<file path="src/rtl/sr_excitation_driver.sv">
// sr_excitation_driver
// Drives a bank of WIDTH SR flip-flops toward a requested Q pattern. A target
// word is accepted over valid/ready; per-bit S/R are derived from the SR
// excitation table against the bank's current Q and pulsed for one cycle.
// After a settle window the bank's Q is read back and compared to the target.
//
// Ports:
//   clk        rising-edge clock
//   rst        asynchronous active-low driver reset (does not reset the bank)
//   req_valid  target word valid
//   req_ready  driver idle and able to accept a target
//   req_data   requested next Q pattern
//   q_in       Q outputs of the SR flip-flop bank
//   s_out      registered S inputs to the bank
//   r_out      registered R inputs to the bank
//   done       one-cycle pulse when readback completes
//   err        valid with done; 1 = readback mismatch (held until next done)
//   err_mask   valid with done; q_in ^ target (held until next done)
//   err_count  saturating count of mismatching transactions
//
// state | meaning
// ------+-----------------------------------------------------------
// IDLE  | ready for a target; S/R held at 0
// DRIVE | S/R pulse on s_out/r_out for exactly one cycle
// WAIT  | S/R released, settle counter running down to readback

module sr_excitation_driver #(
  parameter int WIDTH  = 4,
  parameter int SETTLE = 1
) (
  input  logic             clk,
  input  logic             rst,
  input  logic             req_valid,
  output logic             req_ready,
  input  logic [WIDTH-1:0] req_data,
  input  logic [WIDTH-1:0] q_in,
  output logic [WIDTH-1:0] s_out,
  output logic [WIDTH-1:0] r_out,
  output logic             done,
  output logic             err,
  output logic [WIDTH-1:0] err_mask,
  output logic [7:0]       err_count
);

  localparam int SETTLE_EFF = (SETTLE < 1) ? 1 : SETTLE;
  localparam int CW = $clog2(SETTLE_EFF + 1);
  localparam logic [CW-1:0] SETTLE_LD = CW'(SETTLE_EFF);

  typedef enum logic [1:0] {IDLE, DRIVE, WAIT} state_t;

  state_t           state, state_nx;
  logic [WIDTH-1:0] target, target_nx;
  logic [WIDTH-1:0] s_nx, r_nx;
  logic [WIDTH-1:0] mask_nx, readback;
  logic [CW-1:0]    cnt, cnt_nx;
  logic             done_nx, err_nx;
  logic [7:0]       err_count_nx;

  // Ready is forced low while reset is held, even though state already reads IDLE.
  assign req_ready = rst & (state == IDLE);

  always_comb begin
    state_nx     = state;
    target_nx    = target;
    s_nx         = '0;
    r_nx         = '0;
    cnt_nx       = cnt;
    done_nx      = 1'b0;
    err_nx       = err;
    mask_nx      = err_mask;
    err_count_nx = err_count;
    readback     = q_in ^ target;

    case (state)
      IDLE: begin
        if (req_valid) begin
          state_nx  = DRIVE;
          target_nx = req_data;
          // Set only 0->1 bits, reset only 1->0 bits; the two masks are
          // disjoint so S=R=1 can never be produced.
          s_nx      = req_data & ~q_in;
          r_nx      = ~req_data & q_in;
        end
      end
      DRIVE: begin
        state_nx = WAIT;
        cnt_nx   = SETTLE_LD;
      end
      WAIT: begin
        if (cnt == CW'(1)) begin
          state_nx = IDLE;
          done_nx  = 1'b1;
          mask_nx  = readback;
          err_nx   = |readback;
          if ((|readback) && (err_count != 8'hFF)) begin
            err_count_nx = err_count + 8'd1;
          end
        end else begin
          cnt_nx = cnt - CW'(1);
        end
      end
      default: state_nx = IDLE;
    endcase
  end

  always_ff @(posedge clk or negedge rst) begin
    if (!rst) begin
      state     <= IDLE;
      target    <= '0;
      s_out     <= '0;
      r_out     <= '0;
      cnt       <= '0;
      done      <= 1'b0;
      err       <= 1'b0;
      err_mask  <= '0;
      err_count <= 8'd0;
    end else begin
      state     <= state_nx;
      target    <= target_nx;
      s_out     <= s_nx;
      r_out     <= r_nx;
      cnt       <= cnt_nx;
      done      <= done_nx;
      err       <= err_nx;
      err_mask  <= mask_nx;
      err_count <= err_count_nx;
    end
  end

endmodule

</file>
<file path="config.mk">
export PLATFORM = ihp-sg13g2
export DESIGN_NAME = sr_excitation_driver
export DESIGN_NICKNAME = d
export VERILOG_FILES = /design/src/rtl/sr_excitation_driver.sv
export SDC_FILE = /design/constraint.sdc
export NUM_CORES = 1
export LEC_CHECK = 0
export BUFFER_PORTS_ARGS = -buffer_cell sg13g2_buf_2
export CAP_MARGIN = 10
export CORE_MARGIN = 22
export CORE_UTILIZATION = 30
export DETAILED_ROUTE_END_ITERATION = 16
export GPL_TIMING_DRIVEN = 0
export PLACE_DENSITY = 0.58
export SYNTH_ARGS = -nofsm -noshare
export SYNTH_HDL_FRONTEND = slang
export SYNTH_SLANG_ARGS = --single-unit
export TNS_END_PERCENT = 100
</file>
<file path="constraint.sdc">
create_clock -name clk -period 2.7 [get_ports clk]
set_input_delay 0.54 -clock clk [delete_from_list [all_inputs] [get_ports clk]]
set_output_delay 0.54 -clock clk [all_outputs]
set_load 0.02 [all_outputs]
</file>
==> results of run 1 <==
## through the flow
step | utilization (%) | setup slack (ns) | hold WS, ns | cells | instance area, µm²
after floorplan | - | 1.50 | 0.279 | 96 | 2160
after global placement | 35.0 | 1.01 | 0.272 | 129 | 2460
after detailed placement | 35.7 | 0.949 | 0.277 | 136 | 2510
after CTS | 37.8 | 0.952 | 0.289 | 148 | 2660
after global routing | 37.8 | 0.923 | 0.311 | 148 | 2660
final | 37.8 | 0.961 | 0.288 | 148 | 2660
## cell type report
type                    instances  area share [%]
clock inverters                 3           0.615
clock buffers                   9            4.92
multi-input cells              58            25.3
flip-flops and latches         29            53.5
repair buffers                 40            13.2
plain buffers                   2            1.09
inverters                       7            1.43
## power groups by stage
| stage | Sequential, µW | Combinational [µW] | Clock, µW |
|---|---|---|---|
| 4_1_cts | 750 | 226 | 232 |
| 5_1_grt | 755 | 240 | 248 |
| 3_5_place_dp | 755 | 224 | 0 |
| 2_1_floorplan | 788 | 82.7 | 0 |
| 6_report | 748 | 218 | 226 |
| 3_3_place_gp | 750 | 216 | 0 |
## registers in the layout, indices dropped and copies added (netlist names)
register	count
cnt	1
done	1
err	1
err_count	8
err_mask	4
r_out	4
s_out	4
state	2
target	4
## critical path: stages
cell and delay [ns]:
buf_2 0.06, buf_1 0.13, buf_1 0.23, and2_1 0.14, buf_2 0.10
## cells by family after synthesis
kind of cell,count (synthesis),synth area share (%)
and+or+nand+nor,34,15.5
DFF,29,65.8
xor gates and xnor gates,9,6.05
buffers and inverters,9,3.11
AOI/OAI and AO/OA,8,3.61
muxes,7,5.88
## cell usage in the layout, fill, tap and decap left out, types with 2 or more instances in the layout
| master | Yosys | routed |
|---|---|---|
| dfrbpq_1 | 29 | 29 |
| nor3_1 | 4 | 4 |
| inv_1 | 7 | 10 |
| nand3_1 | 4 | 4 |
| xnor2_1 | 9 | 9 |
| buf_2 | 0 | 33 |
| nand3b_1 | 2 | 2 |
| nand4_1 | 2 | 2 |
| buf_4 | 2 | 11 |
| and4_1 | 3 | 3 |
| and3_1 | 4 | 4 |
| mux2_1 | 7 | 7 |
| nand2_1 | 8 | 8 |
| o21ai_1 | 7 | 7 |
| nand2b_1 | 2 | 2 |
| buf_1 | 0 | 7 |
| and2_1 | 2 | 2 |
## metal layers
layer / GRT usage, % / up-vias / wire length (µm)
Metal1: - / 450 / -
Metal2: 9.32 / 360 / 2240
Metal3: 6.29 / 14 / 1870
Metal4: 0 / 0 / 56
Metal5: 0 / - / 0
## worst min-delay path by stage
stage / end / slack, ns
3_3_place_gp: err_mask[2] / 0.27
3_5_place_dp: err_mask[2] / 0.28
5_1_grt: err_mask[0] / 0.31
4_1_cts: err_mask[0] / 0.29
6_report: err_mask[0] / 0.29
2_1_floorplan: state[1] / 0.28
==> impl_results.md, run 1 <==
- Leak pwr: 0.284 µW
- Max cap viols: 0
- Yosys warns: 1
- Total grt overflow: 0
- Drt wl/cell: 28.2 µm
- Final worst-path cycle share: 64.4%
- Worst-path maximum fanout: 8
- Seq pwr share: 62.7%
- Port bufs: 33
- 1st-iter DRT viols: 22
- Final-stage net count: 158
- Status: finished, final reports clean
- Drt drc: 0
- Top_reg_cell synth: dfrbpq_1
- Global-route total usage across every layer: 3.81%
- Psw: 267 µW
- Multi-input logic area: 671 µm²
- Power, Total: 1190 µW
- Routability cong.: 0.523
- Antenna Cells: 0
- Cell Int Power: 925 µW
- Hold Startpoint: err_mask[0]
- Clk root buf: buf_4
- Routed vias/inst: 5.57
- Reg2Reg Depth: 5
- TritonCTS Buffers: 9
- Kind of critical path: in2out
- Max Root-Sink Buffers: 2
- Worst r2r dst: s_out[0]
- Reg2Reg Setup Slack: 1.65 ns
- Area leader, netlist: dfrbpq_1
- End of the critical path: req_ready
- Synth Cell Area: 2160 µm²
- Max-fanout violation count: 0
- Crit path capture type: output pin
- Critical Path Source: rst
- First-pass GRT wire length: 6290 µm
- Well Taps: 0
- Post-CTS Hold Fix Bufs: 0
- Register bit total from synthesis: 29
- Synth top area cells: dfrbpq_1, xnor2_1, mux2_1
- Worst slew pin tran: 0.237 ns
- Setup crit start kind: input pin
- R2R Path Start: state[1]
- Post-synth top cells: dfrbpq_1, xnor2_1, nand2_1
- Hold Path Stages: 2
- Post_cts resized: 0
- Final Hold Fails: 0
- Die Wd: 129 µm
- Mapped Cells: 96
- Peak VDD IR: 2.86 mV
- Worst EP required: 2.16 ns
- Router iterations before antenna repair: 4
- Top-count cell post-synth: dfrbpq_1
- Largest net degree at the start of global routing: 9
- Slew Limit Fails: 0
- Clock skew: 0.00289 ns
- Post-CTS Setup Repair Bufs: 0
- Clock transition at path regs: 0.04 ns
- Synth unique cells: 19
- Routed vias: 824
- Area growth syn-to-layout: 23.0%
- Comb pwr share: 18.3%
- Setup tns final: 0 ns
- Register area: 1420 µm²
- Filler instances: 455
- HPWL Detailed: 3280 µm
- Endpoints failing setup: 0
- Register area share after synthesis: 65.8%
- CTS H-Tree Depth: 3
- Crit path time final: 1.74 ns
- Net Count, Synth: 107
- Die Footprint: 16600 µm²
- Clk Latency, worst-skew pair: 0.22 ns
- DRT antenna net count: 0
- Synthesized area per cell: 22.5 µm²
- Tightest Hold Check Type: reg2reg
- Unrepaired setup endpoints after global routing: no
- Clk pwr share: 19.0%
- Max-slew headroom: 90.6%
- CTS Sinks: 29
- Post-Route WL: 4170 µm
- TritonCTS clock tree: done
- Share of the synthesized area in the top cell type: 65.8%
- Vias in the first global route: 900
- Initial antenna violation count: 0
- Top Ports: 34
- Net Sw Frac: 22.4%
- Core region area: 7030 µm²
- Fmax: 575 MHz
- Die Height: 129 µm
- Arrival time at the worst endpoint: 1.20 ns
- P per Cell Area: 449 nW/µm²
- Cell row count: 22
- Initial Util: 30.7%
- Ratio of cells with drive above 1 in the final layout: 31.1%
Power figures use the tool's default switching activity.
==> inputs of run 2 (changes only) <==
--- a/config.mk
+++ b/config.mk
@@ -11,7 +11,7 @@
 export CORE_UTILIZATION = 30
 export DETAILED_ROUTE_END_ITERATION = 16
 export GPL_TIMING_DRIVEN = 0
-export PLACE_DENSITY = 0.58
+export PLACE_DENSITY = 0.6
 export SYNTH_ARGS = -nofsm -noshare
 export SYNTH_HDL_FRONTEND = slang
 export SYNTH_SLANG_ARGS = --single-unit
==> constraint.sdc (replaced) <==
create_clock -name clk -period 1.57 [get_ports clk]
set_input_delay 0.314 -clock clk [delete_from_list [all_inputs] [get_ports clk]]
set_output_delay 0.314 -clock clk [all_outputs]
set_load 0.02 [all_outputs]
==> run 2 against run 1 <==
Clock-buffer cell count unchanged. Power up 72%. Non-clock buffer count down 1. Sequential cell count unchanged. Critical endpoint unchanged.
==> impl_results.md, run 2 (synthesized netlist as in run 1, its figures left out) <==
- Status: finished, final reports clean
- Metal4 WL: 39 µm
- Area growth syn-to-layout: 22.7%
- Final hold slack: 0.229 ns
- P per Cell Area: 773 nW/µm²
- Post-CTS Hold Fix Bufs: 0
- Post-CTS Setup Repair Bufs: 0
- Well Taps: 0
- Setup tns final: 0 ns
- Fmax: 722 MHz
- Initial Util: 30.7%
- Routed vias/inst: 5.41
- Kind of critical path: in2out
- Routability cong.: 0.500
- Register area: 1420 µm²
- Clk Latency, worst-skew pair: 0.22 ns
- Slew Limit Fails: 0
- Tightest Hold Check Type: in2reg
- Top Usage Layer GRT: Metal2
- Initial antenna violation count: 0
- Worst Setup Slack, final: 0.186 ns
- Ratio of cells with drive above 1 in the final layout: 31.3%
- Final-stage net count: 157
- Reg2Reg Setup Slack: 0.57 ns
- Metal3 Wirelength: 1840 µm
- Filler instances: 458
- 1st-iter DRT viols: 51
- Comb pwr share: 18.3%
- Die Height: 129 µm
- Core region area: 7030 µm²
- Global-route total usage across every layer: 3.73%
- Most common cell after layout, fill and taps aside: buf_2
- Clk root buf: buf_4
- Final worst-path cycle share: 88.2%
- Metal3 Resource Use GR: 6.11%
- First-pass GRT wire length: 6160 µm
- Most frequent cells in the layout: buf_2, dfrbpq_1, buf_4
- Cell row count: 22
- Crit path time final: 1.38 ns
- Worst slew pin tran: 0.230 ns
- Leak pwr: 0.284 µW
- Final instance area: 2650 µm²
- HPWL Detailed: 3220 µm
- TritonCTS Buffers: 9
- Endpoints failing setup: 0
- Max reg flops: 8
- Antenna Cells: 0
- Routed vias: 796
- Clk pwr share: 19.0%
- TritonCTS clock tree: done
- Final Hold Fails: 0
- Unrepaired setup endpoints after global routing: no
- Max Root-Sink Buffers: 2
- Post-Route WL: 4090 µm
- Vias in the first global route: 892
- Arrival time at the worst endpoint: 1.07 ns
- Grt Metal4 use: 0%
- Metal2 Wirelength: 2220 µm
- DRT antenna net count: 0
- Cell Int Power: 1590 µW
- Die Wd: 129 µm
- Top reg by flops: err_count
- Psw: 457 µW
- Top Ports: 34
- Place WS: 0.167 ns
- Multi-input logic area: 671 µm²
- Router iterations before antenna repair: 4
- Max-fanout violation count: 0
- Placement Cell Area: 2500 µm²
- Drt wl/cell: 27.8 µm
- Largest net degree at the start of global routing: 9
- Worst EP required: 1.26 ns
- Post_cts resized: 0
- Routing usage on Metal2: 9.17%
- Setup crit start kind: input pin
- Port bufs: 33
- Worst-path maximum fanout: 8
- CTS H-Tree Depth: 3
- Final core utilization: 37.7%
- Net Sw Frac: 22.3%
- Die Footprint: 16600 µm²
- Max cap viols: 0
- Peak VDD IR: 5.31 mV
- Clock skew: 0.00301 ns
- Total grt overflow: 0
- CTS Sinks: 29
- Crit path capture type: output pin
- Clock transition at path regs: 0.03 ns
- Seq pwr share: 62.7%
- Max-slew headroom: 90.8%
- Drt drc: 0
## run 2: metrics by stage
step	cells	power [µW]
finish	147	2050
global route	147	2140
CTS	147	2070
detailed placement	135	1680
global placement	129	1660
floorplan	96	1500
## run 2: path summary, 6_finish.rpt
path	startpoint	end	cells after the start
worst min register to register	err_mask[1]	err_mask[1]	2
worst max-delay path	rst	req_ready	5
worst min-delay path	req_data[0]	r_out[0]	2
worst max register to register	state[0]	s_out[1]	5
max in group asynchronous	rst	s_out[0]	3
min in group asynchronous	rst	err_count[3]	1
## run 2: area by class of cell
class	instances	area share (%)
Clock buffer	9	4.93
Inverter	7	1.44
Clock inverter	3	0.616
Timing Repair Buffer	39	12.9
Sequential cell	29	53.6
Buffer	2	1.10
Multi-Input combinational cell	58	25.3
## run 2: power groups by stage
stage	Sequential (µW)	Combinational (µW)	Clock, µW
floorplan	1350	142	0
global placement	1290	372	0
finish	1280	374	389
CTS	1290	385	399
global route	1300	412	430
detailed placement	1300	384	0
## run 2: layer usage
| layer | share of wire, % | up-vias |
|---|---|---|
| Metal5 | 0 | - |
| Metal4 | 0.95 | 0 |
| Metal3 | 45 | 9 |
| Metal2 | 54 | 337 |
| Metal1 | - | 450 |
## run 2: critical path, cell delays in order
cell    delay (ns)
buf_2         0.08
buf_1         0.20
buf_1         0.25
and2_1        0.13
buf_2         0.10
==> inputs of run 3 (changes only) <==
--- a/config.mk
+++ b/config.mk
@@ -9,6 +9,7 @@
 export CAP_MARGIN = 10
 export CORE_MARGIN = 22
 export CORE_UTILIZATION = 30
+export CTS_BUF_LIST = sg13g2_buf_16
 export DETAILED_ROUTE_END_ITERATION = 16
 export GPL_TIMING_DRIVEN = 0
 export PLACE_DENSITY = 0.6
==> run 3 against run 2 <==
Sequential cell count did not move. Global-route usage barely moved. Die area did not move. Critical path depth stayed put. Wire length up 1.1%. Clock skew about the same. Worst setup slack worse by 0.0071 ns. Critical path type unchanged. Highest routed layer unchanged.
==> impl_results.md, run 3 (synthesized netlist as in run 1, its figures left out) <==
- Status: finished, final reports clean
- P per Cell Area: 948 nW/µm²
- Cell row count: 22
- Comb pwr share: 13.5%
- Initial antenna violation count: 0
- Ratio of cells with drive above 1 in the final layout: 31.3%
- Psw: 558 µW
- Clk root buf: buf_16
- Routed vias: 814
- Post-CTS Setup Repair Bufs: 0
- CTS H-Tree Depth: 3
- Initial Util: 30.7%
- Max Root-Sink Buffers: 2
- Fmax: 719 MHz
- Unrepaired setup endpoints after global routing: no
- Buffer and inverter count on the worst path: 4
- Most common cell after layout, fill and taps aside: buf_2
- Vias in the first global route: 870
- Router iterations before antenna repair: 4
- Post-Route WL: 4140 µm
- Top Ports: 34
- Net Sw Frac: 20.1%
- Final-stage net count: 157
- Setup tns final: 0 ns
- Post-CTS Hold Fix Bufs: 0
- Drt wl/cell: 28.1 µm
- DRT antenna net count: 0
- Endpoints failing setup: 0
- Crit path time final: 1.39 ns
- Kind of critical path: in2out
- Die Wd: 129 µm
- Setup crit start kind: input pin
- Reg2Reg Setup Slack: 0.57 ns
- R2R Path Start: err_count[0]
- Area growth syn-to-layout: 35.5%
- Port bufs: 33
- Worst r2r dst: err_count[6]
- Max reg flops: 8
- Cell Int Power: 2220 µW
- Clock skew: 0.00287 ns
- Worst slew pin tran: 0.237 ns
- Tightest Hold Check Type: reg2reg
- Clk pwr share: 39.9%
- Filler instances: 430
- Crit path max-delay cell type: buf_1
- Peak VDD IR: 7.26 mV
- Well Taps: 0
- Min-Delay Endpoint: err_mask[1]
- Max incr delay on CP: 0.26 ns
- Crit path capture type: output pin
- Max-fanout violation count: 0
- Final Hold Fails: 0
- Worst EP required: 1.26 ns
- Worst Setup Slack, final: 0.178 ns
- Leak pwr: 0.277 µW
- Reg2Reg Depth: 4
- Core region area: 7030 µm²
- Slew Limit Fails: 0
- Non-Filler Instances: 147
- Worst-path maximum fanout: 8
- Seq pwr share: 46.5%
- Post_cts resized: 0
- Top reg by flops: err_count
- Total grt overflow: 0
- Max-slew headroom: 90.5%
- Die Height: 129 µm
- Place WS: 0.167 ns
- Arrival time at the worst endpoint: 1.08 ns
- First-pass GRT wire length: 6230 µm
- CP top delay family: buffers and inverters
- Antenna Cells: 0
- Routability cong.: 0.500
- TritonCTS Buffers: 9
- Global-route total usage across every layer: 3.73%
- HPWL Detailed: 3220 µm
- Hold Startpoint: err_mask[1]
- TritonCTS clock tree: done
- Clock transition at path regs: 0.02 ns
- Final worst-path cycle share: 88.6%
- Max cap viols: 0
- CP Cell Sequence: buf_2 -> buf_1 -> buf_1 -> and2_1 -> buf_2
- Most frequent cells in the layout: buf_2, dfrbpq_1, inv_1
- 1st-iter DRT viols: 33
- Hold Path Stages: 2
- Largest net degree at the start of global routing: 9
- Placed insts: 135
- Drt drc: 0
- Routed vias/inst: 5.54
- Die Footprint: 16600 µm²
- Clk Latency, worst-skew pair: 0.16 ns
- CTS Sinks: 29
run 3: cell count changes in the layout (fill, tap and decap cells not counted):
cell    before  now
buf_4       11    2
buf_16       0    9
run 3: worst reg2reg max path, delay by kind of cell, from the launching register on:
kind | cells | stage delay (ns)
flops | 1 | 0.22
mux | 1 | 0.16
simple gates | 3 | 0.49
run 3: worst max-delay path by stage:
stage,start,end,slack [ns],cells past startpoint
after floorplan,err_count[2],err_count[6],0.59,4
after global placement,rst,req_ready,0.33,3
after detailed placement,rst,req_ready,0.17,5
after CTS,rst,req_ready,0.17,5
after global routing,rst,req_ready,0.12,5
final,rst,req_ready,0.18,5
run 3: stage by stage:
| step | hold slack, ns | power (µW) | instance area (µm²) | util (%) |
|---|---|---|---|---|
| 2_1_floorplan | 0.279 | 1500 | 2160 | - |
| 3_3_place_gp | 0.274 | 1660 | 2460 | 35.0 |
| 3_5_place_dp | 0.276 | 1680 | 2500 | 35.6 |
| 4_1_cts | 0.283 | 2800 | 2930 | 41.7 |
| 5_1_grt | 0.289 | 2860 | 2930 | 41.7 |
| 6_report | 0.280 | 2770 | 2930 | 41.7 |
run 3: layer usage:
metal	wire, µm	GRT usage [%]	up-vias
Metal3	1740	5.54	4
Metal2	2360	9.96	357
Metal1	-	-	453
Metal4	37	0	0
Metal5	0	0	-
run 3: power groups by stage:
| stage | Clock, µW | Sequential, µW | Combinational [µW] |
|---|---|---|---|
| 4_1_cts | 1120 | 1290 | 389 |
| 3_3_place_gp | 0 | 1290 | 372 |
| 2_1_floorplan | 0 | 1350 | 142 |
| 5_1_grt | 1140 | 1300 | 415 |
| 3_5_place_dp | 0 | 1300 | 384 |
| 6_report | 1110 | 1290 | 375 |
run 3: area by class of cell:
cell class                 count  area, µm²  area share [%]
sequential                    29       1420            48.5
clock inverter                 3       16.3           0.558
timing repair buffer          39        343            11.7
multi-input combinational     58        671            22.9
buffer                         2       29.0           0.992
inverter                       7       38.1            1.30
clock buffer                   9        408            13.9
